## src/rtl/fetch_ctrl_pkg.sv

```systemverilog
// Shared types and constants for the LEGv8 fetch front-end controller.
package fetch_ctrl_pkg;

    typedef enum logic [1:0] {
        RUN   = 2'd0,
        FLUSH = 2'd1,
        HALT  = 2'd2
    } state_t;

    localparam logic [4:0] XZR       = 5'd31;
    localparam int         FLUSH_MAX = 3;

endpackage

```

## src/rtl/fetch_ctrl_if.sv

```systemverilog
// Pipeline-side signal bundle of fetch_ctrl: hazard/branch inputs in, IF/ID control and counters out.
interface fetch_ctrl_if #(
    parameter int CNT_W = 32
);
    logic [4:0]       id_rs1;
    logic [4:0]       id_rs2;
    logic             id_uses_rs2;
    logic             ex_memread;
    logic [4:0]       ex_rd;
    logic             br_taken;
    logic             halt_req;
    logic             resume;
    logic             PC_select;
    logic             pc_we;
    logic             ifid_we;
    logic             ifid_flush;
    logic             idex_bubble;
    logic             halted;
    logic [CNT_W-1:0] stall_cnt;
    logic [CNT_W-1:0] flush_cnt;

    modport master (
        input  id_rs1, id_rs2, id_uses_rs2, ex_memread, ex_rd,
               br_taken, halt_req, resume,
        output PC_select, pc_we, ifid_we, ifid_flush, idex_bubble,
               halted, stall_cnt, flush_cnt
    );

    modport slave (
        output id_rs1, id_rs2, id_uses_rs2, ex_memread, ex_rd,
               br_taken, halt_req, resume,
        input  PC_select, pc_we, ifid_we, ifid_flush, idex_bubble,
               halted, stall_cnt, flush_cnt
    );

endinterface

```

## src/rtl/fetch_ctrl_hazard_detect.sv

```systemverilog
// Load-use hazard equation; combinational so the forwarding unit can reuse it.
module hazard_detect
    import fetch_ctrl_pkg::*;
(
    input  logic       ex_memread_i,
    input  logic [4:0] ex_rd_i,
    input  logic [4:0] id_rs1_i,
    input  logic [4:0] id_rs2_i,
    input  logic       id_uses_rs2_i,
    output logic       hazard_o
);

    // XZR never carries a real result, so a load into it cannot create a dependency.
    assign hazard_o = ex_memread_i && (ex_rd_i != XZR) &&
                      ((ex_rd_i == id_rs1_i) || (id_uses_rs2_i && (ex_rd_i == id_rs2_i)));

endmodule

```

## src/rtl/fetch_ctrl.sv

```systemverilog
// Fetch front-end controller: load-use stalls, branch squash, HALT parking and perf counters.
module fetch_ctrl
    import fetch_ctrl_pkg::*;
#(
    parameter int FLUSH_CYCLES = 1,
    parameter int CNT_W        = 32
) (
    input  logic          clk,
    input  logic          reset,
    fetch_ctrl_if.master  bus
);

    if (FLUSH_CYCLES < 1 || FLUSH_CYCLES > FLUSH_MAX) begin : g_bad_flush_cycles
        $error("fetch_ctrl: FLUSH_CYCLES out of range 1..3");
    end

    localparam logic [1:0] REM_INIT = 2'(FLUSH_CYCLES - 1);

    state_t           state_q, state_d;
    logic [1:0]       rem_q, rem_d;
    logic [CNT_W-1:0] stall_q, flush_q;
    logic             stall_inc, flush_inc;
    logic             hazard;

    hazard_detect u_hazard (
        .ex_memread_i  (bus.ex_memread),
        .ex_rd_i       (bus.ex_rd),
        .id_rs1_i      (bus.id_rs1),
        .id_rs2_i      (bus.id_rs2),
        .id_uses_rs2_i (bus.id_uses_rs2),
        .hazard_o      (hazard)
    );

    always_comb begin
        state_d         = state_q;
        rem_d           = rem_q;
        stall_inc       = 1'b0;
        flush_inc       = 1'b0;
        bus.PC_select   = 1'b0;
        bus.pc_we       = 1'b1;
        bus.ifid_we     = 1'b1;
        bus.ifid_flush  = 1'b0;
        bus.idex_bubble = 1'b0;
        bus.halted      = 1'b0;
        case (state_q)
            RUN: begin
                // A taken branch wins: ID holds a wrong-path instruction, so its halt/hazard is moot.
                if (bus.br_taken) begin
                    bus.PC_select   = 1'b1;
                    bus.ifid_flush  = 1'b1;
                    bus.idex_bubble = 1'b1;
                    flush_inc       = 1'b1;
                    if (FLUSH_CYCLES > 1) begin
                        state_d = FLUSH;
                        rem_d   = REM_INIT;
                    end
                end else if (bus.halt_req) begin
                    bus.pc_we       = 1'b0;
                    bus.ifid_we     = 1'b0;
                    bus.idex_bubble = 1'b1;
                    state_d         = HALT;
                end else if (hazard) begin
                    bus.pc_we       = 1'b0;
                    bus.ifid_we     = 1'b0;
                    bus.idex_bubble = 1'b1;
                    stall_inc       = 1'b1;
                end
            end
            FLUSH: begin
                bus.ifid_flush = 1'b1;
                rem_d          = rem_q - 2'd1;
                if (rem_q == 2'd1) state_d = RUN;
            end
            HALT: begin
                bus.pc_we       = 1'b0;
                bus.ifid_we     = 1'b0;
                bus.idex_bubble = 1'b1;
                bus.halted      = 1'b1;
                // Resume flushes the parked HALT out of IF/ID while fetch restarts.
                if (bus.resume) begin
                    bus.pc_we      = 1'b1;
                    bus.ifid_flush = 1'b1;
                    state_d        = RUN;
                end
            end
            default: state_d = RUN;
        endcase
        if (reset) begin
            bus.PC_select   = 1'b0;
            bus.pc_we       = 1'b1;
            bus.ifid_we     = 1'b1;
            bus.ifid_flush  = 1'b0;
            bus.idex_bubble = 1'b0;
            bus.halted      = 1'b0;
        end
    end

    always_ff @(posedge clk or posedge reset) begin
        if (reset) begin
            state_q <= RUN;
            rem_q   <= 2'd0;
            stall_q <= '0;
            flush_q <= '0;
        end else begin
            state_q <= state_d;
            rem_q   <= rem_d;
            if (stall_inc) stall_q <= stall_q + CNT_W'(1);
            if (flush_inc) flush_q <= flush_q + CNT_W'(1);
        end
    end

    assign bus.stall_cnt = stall_q;
    assign bus.flush_cnt = flush_q;

endmodule

```

## src/flat_wrapper.sv

```systemverilog
// flat-port wrapper written by rule: the top's interface ports become plain ports
module fetch_ctrl_flat import fetch_ctrl_pkg::*;
#(
    parameter int FLUSH_CYCLES = 1,
    parameter int CNT_W        = 32
)
  (clk, reset, bus_id_rs1, bus_id_rs2, bus_id_uses_rs2, bus_ex_memread, bus_ex_rd, bus_br_taken, bus_halt_req, bus_resume, bus_PC_select, bus_pc_we, bus_ifid_we, bus_ifid_flush, bus_idex_bubble, bus_halted, bus_stall_cnt, bus_flush_cnt);
  fetch_ctrl_if #(.CNT_W(CNT_W)) bus_i ();
  input  logic clk;
  input  logic reset;
  input wire logic [$bits(bus_i.id_rs1)-1:0] bus_id_rs1;
  input wire logic [$bits(bus_i.id_rs2)-1:0] bus_id_rs2;
  input wire logic [$bits(bus_i.id_uses_rs2)-1:0] bus_id_uses_rs2;
  input wire logic [$bits(bus_i.ex_memread)-1:0] bus_ex_memread;
  input wire logic [$bits(bus_i.ex_rd)-1:0] bus_ex_rd;
  input wire logic [$bits(bus_i.br_taken)-1:0] bus_br_taken;
  input wire logic [$bits(bus_i.halt_req)-1:0] bus_halt_req;
  input wire logic [$bits(bus_i.resume)-1:0] bus_resume;
  output wire logic [$bits(bus_i.PC_select)-1:0] bus_PC_select;
  output wire logic [$bits(bus_i.pc_we)-1:0] bus_pc_we;
  output wire logic [$bits(bus_i.ifid_we)-1:0] bus_ifid_we;
  output wire logic [$bits(bus_i.ifid_flush)-1:0] bus_ifid_flush;
  output wire logic [$bits(bus_i.idex_bubble)-1:0] bus_idex_bubble;
  output wire logic [$bits(bus_i.halted)-1:0] bus_halted;
  output wire logic [$bits(bus_i.stall_cnt)-1:0] bus_stall_cnt;
  output wire logic [$bits(bus_i.flush_cnt)-1:0] bus_flush_cnt;
  assign bus_i.id_rs1 = bus_id_rs1;
  assign bus_i.id_rs2 = bus_id_rs2;
  assign bus_i.id_uses_rs2 = bus_id_uses_rs2;
  assign bus_i.ex_memread = bus_ex_memread;
  assign bus_i.ex_rd = bus_ex_rd;
  assign bus_i.br_taken = bus_br_taken;
  assign bus_i.halt_req = bus_halt_req;
  assign bus_i.resume = bus_resume;
  assign bus_PC_select = bus_i.PC_select;
  assign bus_pc_we = bus_i.pc_we;
  assign bus_ifid_we = bus_i.ifid_we;
  assign bus_ifid_flush = bus_i.ifid_flush;
  assign bus_idex_bubble = bus_i.idex_bubble;
  assign bus_halted = bus_i.halted;
  assign bus_stall_cnt = bus_i.stall_cnt;
  assign bus_flush_cnt = bus_i.flush_cnt;
  fetch_ctrl #(.FLUSH_CYCLES(FLUSH_CYCLES), .CNT_W(CNT_W)) u_core (.clk(clk), .reset(reset), .bus(bus_i));
endmodule
```

## config.mk

```make
export PLATFORM = ihp-sg13g2
export DESIGN_NAME = fetch_ctrl_flat
export DESIGN_NICKNAME = d
export VERILOG_FILES = /design/src/rtl/fetch_ctrl_pkg.sv /design/src/rtl/fetch_ctrl_if.sv /design/src/rtl/fetch_ctrl_hazard_detect.sv /design/src/rtl/fetch_ctrl.sv /design/src/flat_wrapper.sv
export SDC_FILE = /design/constraint.sdc
export NUM_CORES = 1
export LEC_CHECK = 0
export ABC_AREA = 1
export BUFFER_PORTS_ARGS = -buffer_cell sg13g2_buf_2
export CAP_MARGIN = 20
export CORE_ASPECT_RATIO = 1.5
export CORE_UTILIZATION = 53
export CTS_CLUSTER_SIZE = 4
export DETAILED_ROUTE_END_ITERATION = 8
export PLACE_DENSITY = 0.8
export RECOVER_POWER = 50
export REMOVE_ABC_BUFFERS = 1
export SKIP_LAST_GASP = 1
export SLEW_MARGIN = 20
export SYNTH_ARGS = -nofsm -noshare
export SYNTH_HDL_FRONTEND = slang
export SYNTH_SLANG_ARGS = --single-unit
```

## constraint.sdc

```tcl
create_clock -name clk -period 2.3 [get_ports clk]
set_clock_uncertainty 0.1 [all_clocks]
set_input_delay 0.23 -clock clk [delete_from_list [all_inputs] [get_ports clk]]
set_output_delay 0.23 -clock clk [all_outputs]
set_load 0.02 [all_outputs]
```

==> results_dict.tcl, run 1 <==
set metrics [dict create \
    synth_area_um2 5630 \
    synth_top_area_share_pct 56.5 \
    dpl.hpwl_um 8440 \
    syn_area_per_cell_um2 17.4 \
    fillerInstances 496 \
    multi_input_area_um2 2230 \
    fp.dieH_um 161 \
    vias 2595 \
    globalplace.congestion 0.499 \
    required_ps 2410 \
    hold_viol_final 0 \
    drive_above_1_share_pct 21.2 \
    min_from "bus_br_taken" \
    cts_root_buf "buf_4" \
    ir_drop_uv 4240 \
    clk_path_buf_depth 2 \
    route.metal3.wl_um 4020 \
    firstDrtPassIters 4 \
    crit_arrival_ps 2350 \
    ys_seq_elements 65 \
    rows 33 \
    rsz0062_at_grt "true" \
    min_period_ps 2240 \
    drv_slew 0 \
    cp-start-kind "flop" \
    grt_pass1_vias 2531 \
    clk_latency_ps 330 \
    r2r_start "u_core.bus.stall_cnt[5]" \
    core_um2 10400 \
    finalWirelength_um 11200 \
    grt_pass1_wl_um 17000 \
    avgRoutedWirePerCell_um 23.0 \
    tns_ps 0 \
    yosysSeqAreaShare_pct 56.5 \
    layout_commonest_cell "buf_1" \
    setup_viol 0 \
    clk_pin_slew_worst_paths_ps 30 \
    cts.sinks 65 \
    num-nets-final 495 \
    post-route-period-util_pct 97.4 \
    fp.dieArea_um2 19200 \
    max_freq_mhz 447 \
    layout_common_cells "buf_1, buf_2, inv_1" \
    syn_to_final_growth_pct 28.4 \
    whs_path_depth 4 \
    hold_slack_ps 67.3 \
    cts_inserted_buffers 17 \
    antenna_found_initial 0 \
    power.density_nw_per_um2 391 \
    tightest_slew_ps 291 \
    synth_area_leaders "dfrbpq_1, xnor2_1, nand2_1, nor2_1, xor2_1" \
    cts_tree "done" \
    ios 92 \
    status "finished, violations left" \
    violations "fanout limit" \
    cts_max_level 4 \
    overflow 0 \
    critPathKind "reg -> reg" \
    yosysWarnings 1 \
    metal2_length_um 6810 \
    drc 0 \
    n_antenna_cell 0 \
    seq_area_um2 3200 \
    startpoint "u_core.bus.stall_cnt[5]" \
    grt_max_degree 17 \
    crit_fanout 5 \
    taps 0 \
    drv_fanout 1 \
    r2r_slack_ps 60 \
    fp.dieW_um 119 \
    min_path_type "in -> reg" \
    synth_top_area_cell "dfrbpq_1" \
    drt_iter0_drc 160 \
    metal4_length_um 331 \
    cp-end-kind "flop" \
    portBuffers 91 \
    r2r-end "u_core.bus.stall_cnt[31]" \
    p_leak_nw 243 \
    ys_types 20 \
    reg2regPathDepth 16 \
    cap_violations 0 \
    drtAntennaViolNets 0 \
    top_layer_used "Metal4" \
    holdPathEnd "u_core.bus.flush_cnt[0]" \
    initial_utilization_pct 54.1 \
    slew-limit-headroom_pct 88.4 \
    synth_cells 324 \
    grt_usage_pct 8.08 \
    routed_via_density 5.34 \
]
[per-layer routing]
metal,vias up,GRT usage [%]
Metal1,1395,-
Metal5,-,0
Metal4,0,0
Metal3,52,10.5
Metal2,1148,23.3
[what timing repair did]
item | in CTS | in global routing
setup buffers | 0 | 25
hold buffers | 2 | 0
resized for setup | 0 | 16
hold endpoints to repair | 1 | 0
endpoints found under the setup margin | 0 | 9
[cells in the mapped netlist]
cell,number
a21oi_1,13
a22oi_1,2
and2_1,1
buf_1,3
dfrbpq_1,65
inv_1,44
nand2_1,39
nand2_2,3
nand2b_1,3
nand3_1,10
nand4_1,12
nor2_1,35
nor2_2,3
nor2b_1,5
nor3_1,15
nor3_2,4
nor4_1,3
o21ai_1,4
xnor2_1,43
xor2_1,17
[kinds of logic after synthesis]
| family | after synthesis | share of synthesized area (%) |
|---|---|---|
| and+or+nand+nor | 133 | 20.2 |
| DFF | 65 | 56.5 |
| xor gates and xnor gates | 60 | 15.5 |
| buffers and inverters | 47 | 4.64 |
| AOI/OAI and AO/OA | 19 | 3.12 |
[stage by stage]
stage	setup slack, ps	std cells	utilization [%]	cell area (um2)	power (mW)
after floorplan	242	321	-	5610	1.81
after global placement	173	427	62.8	6540	1.92
after detailed placement	79.1	427	62.8	6540	1.93
after CTS	33.8	461	67.7	7050	2.81
after global routing	-186	486	69.4	7230	2.93
final	60.9	486	69.4	7230	2.83
[how the worst max path moves through the flow]
stage / endpoint / depth (start not counted) / slack (ps)
after CTS: u_core.bus.stall_cnt[31] / 16 / 30
after detailed placement: u_core.bus.stall_cnt[31] / 16 / 80
after floorplan: u_core.bus.flush_cnt[29] / 13 / 240
final: u_core.bus.stall_cnt[31] / 16 / 60
after global placement: u_core.bus.stall_cnt[31] / 16 / 170
after global routing: u_core.bus.stall_cnt[31] / 16 / -190
[report_power, final]
| group | internal [mW] | switching [mW] |
|---|---|---|
| combinational | 0.116 | 0.170 |
| sequential | 1.62 | 0.0453 |
| clock | 0.543 | 0.331 |
| total | 2.28 | 0.546 |
[worst max-delay path, cell delays in order, from the launching register on]
cell and delay [ps]:
dfrbpq_1 230, nand2_1 110, nor3_2 130, nand4_1 190, nor2_1 120, nand2_1 100, nor2_2 90, nand3_1 140
inv_1 70, nand3_1 120, nor3_2 100, nand2_1 100, nor2_2 70, nand2_1 70, nor2_1 100, nand4_1 140
xnor2_1 120
[state kept, by name, indices dropped and copies added, names as in the netlist]
signal	flops
u_core.state_q	1
u_core.bus.flush_cnt	32
u_core.bus.stall_cnt	32
[final cells by class]
type | instances | area share (%)
timing repair buffer | 133 | 15.1
sequential | 65 | 44.3
clock buffer | 17 | 5.42
multi-input combinational | 212 | 30.8
inverter | 44 | 3.31
clock inverter | 15 | 1.13
No activity file was read; power rests on OpenSTA's default activity.
==> run 2: changes to the inputs <==
Settings changed: ABC_AREA 1 to not set.
==> run 2 against run 1 <==
Critical path depth down 9. Global-route usage is 0.45 points lower. Utilization is 1.3 points lower. The run still ends with fanout limit unresolved. Sequential cell count stayed put. Critical path type unchanged.
==> results_dict.tcl, run 2 <==
set metrics [dict create \
    status "finished, violations left" \
    violations "fanout limit" \
    initial_utilization_pct 55.2 \
    globalplace.congestion 0.578 \
    layout_common_cells "dfrbpq_1, buf_2, buf_1" \
    ir_drop_uv 2880 \
    p_int_mw 2.21 \
    grt_pass1_wl_um 15700 \
    synth_top_flop_cell "dfrbpq_1" \
    holdBufCountCts 0 \
    syn_area_per_cell_um2 19.9 \
    crit_buf_inv 1 \
    clk_latency_ps 330 \
    post-route-period-util_pct 79.7 \
    rows 32 \
    taps 0 \
    fp.dieH_um 160 \
    cp-start-kind "flop" \
    report.power.total_mw 2.68 \
    drt_iter0_drc 150 \
    power.density_nw_per_um2 395 \
    drc 0 \
    placed_cells 376 \
    fp.dieW_um 118 \
    cts_tree "done" \
    cts.sinks 65 \
    overflow 0 \
    cp-end-kind "flop" \
    crit_chain "nor3_2 -> nand4_1 -> or2_1 -> or4_1 -> buf_1 -> nor3_1 -> xor2_1" \
    clk_pin_slew_worst_paths_ps 30 \
    dpl.hpwl_um 8050 \
    clk_path_buf_depth 2 \
    synthTopCellsByCount "dfrbpq_1, xnor2_1, xor2_1, nand2_1, inv_1" \
    grt_max_degree 17 \
    layout_commonest_cell "dfrbpq_1" \
    rsz0062_at_grt "false" \
    p_leak_nw 241 \
    synth_area_um2 5510 \
    clkPwrFrac_pct 32.1 \
    critPathKind "reg -> reg" \
    tns_ps 0 \
    syn_to_final_growth_pct 23.4 \
    drive_above_1_share_pct 19.6 \
    slowest_stage "nand4_1" \
    route.metal3.wl_um 3950 \
    synth.most_common_cell "dfrbpq_1" \
    grt_usage_pct 7.62 \
    cpPeakStageDelay_ps 290 \
    hold_slack_ps 40.1 \
    core_um2 9990 \
    seqPwrFrac_pct 60.8 \
    grt_pass1_vias 2296 \
    drv_slew 0 \
    crit_fanout 8 \
    ios 92 \
    switchingPower_uw 474 \
    drv_fanout 1 \
    swShare_pct 17.6 \
    finish.instance_area_um2 6800 \
    vias 2213 \
    critPathTopFamily "simple AND/OR/NAND/NOR gates" \
    avgRoutedWirePerCell_um 24.4 \
    crit_arrival_ps 1940 \
    setup_viol 0 \
    ys_seq_elements 65 \
    num-nets-final 417 \
    metal2_length_um 5870 \
    yosysSeqAreaShare_pct 57.8 \
    fp.dieArea_um2 18900 \
    antenna_found_initial 0 \
    max_freq_mhz 545 \
    finalWirelength_um 9970 \
    min_period_ps 1830 \
    cts_max_level 4 \
    routed_via_density 5.42 \
    combinationalPowerShare_pct 7.1 \
    drtAntennaViolNets 0 \
    firstDrtPassIters 4 \
    hold_viol_final 0 \
    place_area_um2 6390 \
    instances_no_fill 408 \
    cap_violations 0 \
    cts_root_buf "buf_4" \
    synth_cells 277 \
    min_path_type "in -> reg" \
    synth_top_area_share_pct 57.8 \
    synth_top_area_cell "dfrbpq_1" \
    post-cts-setup-buffers 0 \
    cts_inserted_buffers 17 \
    synth_area_leaders "dfrbpq_1, xnor2_1, xor2_1, nand2_1, nor3_1" \
    yosysWarnings 1 \
    cts_resized 0 \
    portBuffers 91 \
    tightest_slew_ps 419 \
    ys_types 27 \
    slew-limit-headroom_pct 83.3 \
    required_ps 2400 \
    n_antenna_cell 0 \
    metal4_length_um 151 \
]
==> run 2: changes by cell type in the layout (fill, tap and decap cells not counted), sizes merged, moves of 5 or more <==
cell,change
inv,-26
a21oi,-10
nor4,+5
buf,-29
xor2,+15
and3,+7
nand2,-15
nor2,-23
==> run 2: path summary, 6_finish.rpt <==
path                                          start                       end  slack [ps]  depth (start not counted)
min in group asynchronous                     reset         u_core.state_q[1]         230                          2
max reg2reg                       u_core.state_q[1]  u_core.bus.stall_cnt[28]         470                          7
max in group asynchronous                     reset  u_core.bus.flush_cnt[14]        1350                          4
max                               u_core.state_q[1]  u_core.bus.stall_cnt[28]         470                          7
min reg2reg                u_core.bus.stall_cnt[31]  u_core.bus.stall_cnt[31]         170                          1
min                                    bus_br_taken   u_core.bus.flush_cnt[1]          40                          3
==> run 2: final cells by class <==
| type | instances | area, um2 |
|---|---|---|
| Clock buffer | 17 | 392 |
| Timing Repair Buffer | 102 | 846 |
| Multi-Input combinational cell | 191 | 2200 |
| Inverter | 18 | 98.0 |
| Clock inverter | 15 | 81.6 |
| Sequential cell | 65 | 3180 |
| Fill cell | 473 | 3190 |
==> run 2: logic make-up after synthesis <==
kind of cell	after synthesis	share of synthesized area, %
AND/OR/NAND/NOR	110	19.1
XOR/XNOR	74	19.5
flip-flops	65	57.8
buffers and inverters	21	2.34
AO/OA/AOI/OAI	7	1.28
==> run 2: tightest hold or removal path, stage by stage <==
cell and delay, ps:
buf_2 90, nand3b_1 60, xnor2_1 50
==> run 2: routing by layer <==
metal	global-route usage [%]	share of wire [%]	up-vias
Metal1	-	-	1224
Metal2	21.0	59	962
Metal3	10.6	40	27
Metal4	0.172	1.5	0
Metal5	0	0	-
==> run 2: per-stage QoR <==
stage,utilization (%),worst slack (ps)
floorplan,-,623
global placement,64.0,479
detailed placement,64.0,408
CTS,68.7,481
global route,68.1,331
finish,68.1,466
==> run 2: power by group through the flow <==
stage	Combinational, mW	Sequential (mW)	Clock (mW)
floorplan	0.0757	1.67	0
global placement	0.193	1.65	0
detailed placement	0.196	1.65	0
CTS	0.196	1.63	0.885
global route	0.210	1.64	0.937
finish	0.191	1.63	0.862
==> run 3: changes to the inputs <==
Clock period 2.3 ns to 1.75 ns, I/O delays scaled along.
==> run 3 against run 2 <==
The run still ends with fanout limit unresolved. Sequential cell count unchanged. Worst hold slack improved by 3.1 ps. Global-route usage shrank 0.15 points. Combinational power up 41%. Total power is 32% higher. Clock-buffer cell count stayed put. Worst setup slack worse by 390 ps. Clock power increased by 31%.
==> results_dict.tcl, run 3 (synthesis gave the netlist of run 2 again) <==
set metrics [dict create \
    route.metal3.wl_um 3910 \
    n_antenna_cell 0 \
    grt_pass1_wl_um 15500 \
    drive_above_1_share_pct 23.7 \
    metal4_length_um 80 \
    rows 32 \
    cap_violations 0 \
    fp.dieH_um 160 \
    reg2regPathDepth 7 \
    required_ps 1860 \
    instances_no_fill 422 \
    startpoint "bus_br_taken" \
    status "finished, violations left" \
    layout_common_cells "buf_2, dfrbpq_1, xnor2_1" \
    drv_fanout 1 \
    cts_max_level 4 \
    drc 0 \
    overflow 0 \
    crit_arrival_ps 1780 \
    grt_usage_pct 7.47 \
    cts_tree "done" \
    drtAntennaViolNets 0 \
    metal2_length_um 5880 \
    drt_iter0_drc 84 \
    grt_pass1_vias 2330 \
    utilization_pct 69.7 \
    clk_path_buf_depth 2 \
    fillerInstances 460 \
    syn_to_final_growth_pct 26.4 \
    vias 2252 \
    firstDrtPassIters 4 \
    clk_pin_slew_worst_paths_ps 30 \
    setup_viol 0 \
    min_path_type "in -> reg" \
    min_from "bus_ex_memread" \
    power.density_nw_per_um2 508 \
    r2r_start "u_core.bus.stall_cnt[10]" \
    layout_commonest_cell "buf_2" \
    pre_cts_slack_ps 99.1 \
    finalWirelength_um 9870 \
    post-route-period-util_pct 95.8 \
    placed_cells 384 \
    routed_via_density 5.34 \
    max_freq_mhz 597 \
    grt_max_degree 17 \
    cts_root_buf "buf_4" \
    slew-limit-headroom_pct 86.3 \
    multi_input_area_um2 2200 \
    globalplace.congestion 0.607 \
    fp.dieW_um 118 \
    p_leak_nw 233 \
    report.power.total_mw 3.54 \
    initial_utilization_pct 55.2 \
    dpl.hpwl_um 7870 \
    seq_area_um2 3180 \
    crit_fanout 6 \
    violations "fanout limit" \
    clk_latency_ps 330 \
    cts.sinks 65 \
    whs_path_depth 5 \
    tns_ps 0 \
    cp-start-kind "input port" \
    antenna_found_initial 0 \
    drv_slew 0 \
    fin_ws_ps 74.2 \
    fp.dieArea_um2 18900 \
    hold_viol_final 0 \
    critPathKind "in -> reg" \
    num-nets-final 431 \
    ir_drop_uv 5700 \
    tightest_slew_ps 343 \
    rsz0062_at_grt "true" \
    cts_inserted_buffers 17 \
    cp-end-kind "flop" \
    portBuffers 91 \
    core_um2 9990 \
    ios 92 \
    avgRoutedWirePerCell_um 23.4 \
    min_period_ps 1680 \
    taps 0 \
]
-- run 3: cell types whose count changed in the layout (fill, tap and decap cells not counted) --
cell and change:
buf_1 -9, buf_2 +20, dlygate4sd3_1 +3
-- run 3: metrics by stage --
step / instance area (um2) / hold WS (ps)
finish: 6970 / 43.2
global route: 6970 / 65.9
CTS: 6970 / 29.0
detailed placement: 6440 / 171
global placement: 6440 / 169
floorplan: 5480 / 198
-- run 3: final timing paths --
path | slack [ps] | end
worst max register to register | 120 | u_core.bus.stall_cnt[31]
max in group asynchronous | 850 | u_core.bus.flush_cnt[2]
min in group asynchronous | 150 | u_core.state_q[1]
worst min-delay path | 40 | u_core.bus.stall_cnt[0]
worst max-delay path | 70 | u_core.bus.stall_cnt[31]
worst min register to register | 170 | u_core.bus.stall_cnt[31]
-- run 3: power breakdown --
| group | switching (mW) | internal (mW) | total, mW |
|---|---|---|---|
| sequential | 0.0563 | 2.08 | 2.14 |
| combinational | 0.153 | 0.117 | 0.270 |
| clock | 0.417 | 0.713 | 1.13 |
-- run 3: layout make-up --
type / count / share of cell area [%]
clock buffer: 17 / 5.63
clock inverter: 15 / 1.17
inverter: 18 / 1.41
multi-input combinational: 191 / 31.6
sequential: 65 / 45.7
timing repair buffer: 116 / 14.5
-- run 3: worst max-delay path: stages --
cell and delay, ps:
dlygate4sd3_1 360, buf_2 110, nor3_2 110, nand4_1 160, or2_1 180, or4_1 280, buf_1 90, nor4_1 180
xor2_1 130
-- run 3: what timing repair did --
action | in CTS | in global routing
endpoints found under the setup margin | 0 | 2
endpoints found under the hold margin | 2 | 0
setup buffers | 0 | 3
gates resized for setup | 0 | 1
hold buffers | 3 | 0
-- run 3: per-layer routing --
| layer | vias to the layer above | GRT usage [%] | share of wire (%) |
|---|---|---|---|
| Metal1 | 1251 | - | - |
| Metal2 | 980 | 20.7 | 60 |
| Metal3 | 21 | 10.4 | 40 |
| Metal4 | 0 | 0 | 0.81 |
| Metal5 | - | 0 | 0 |
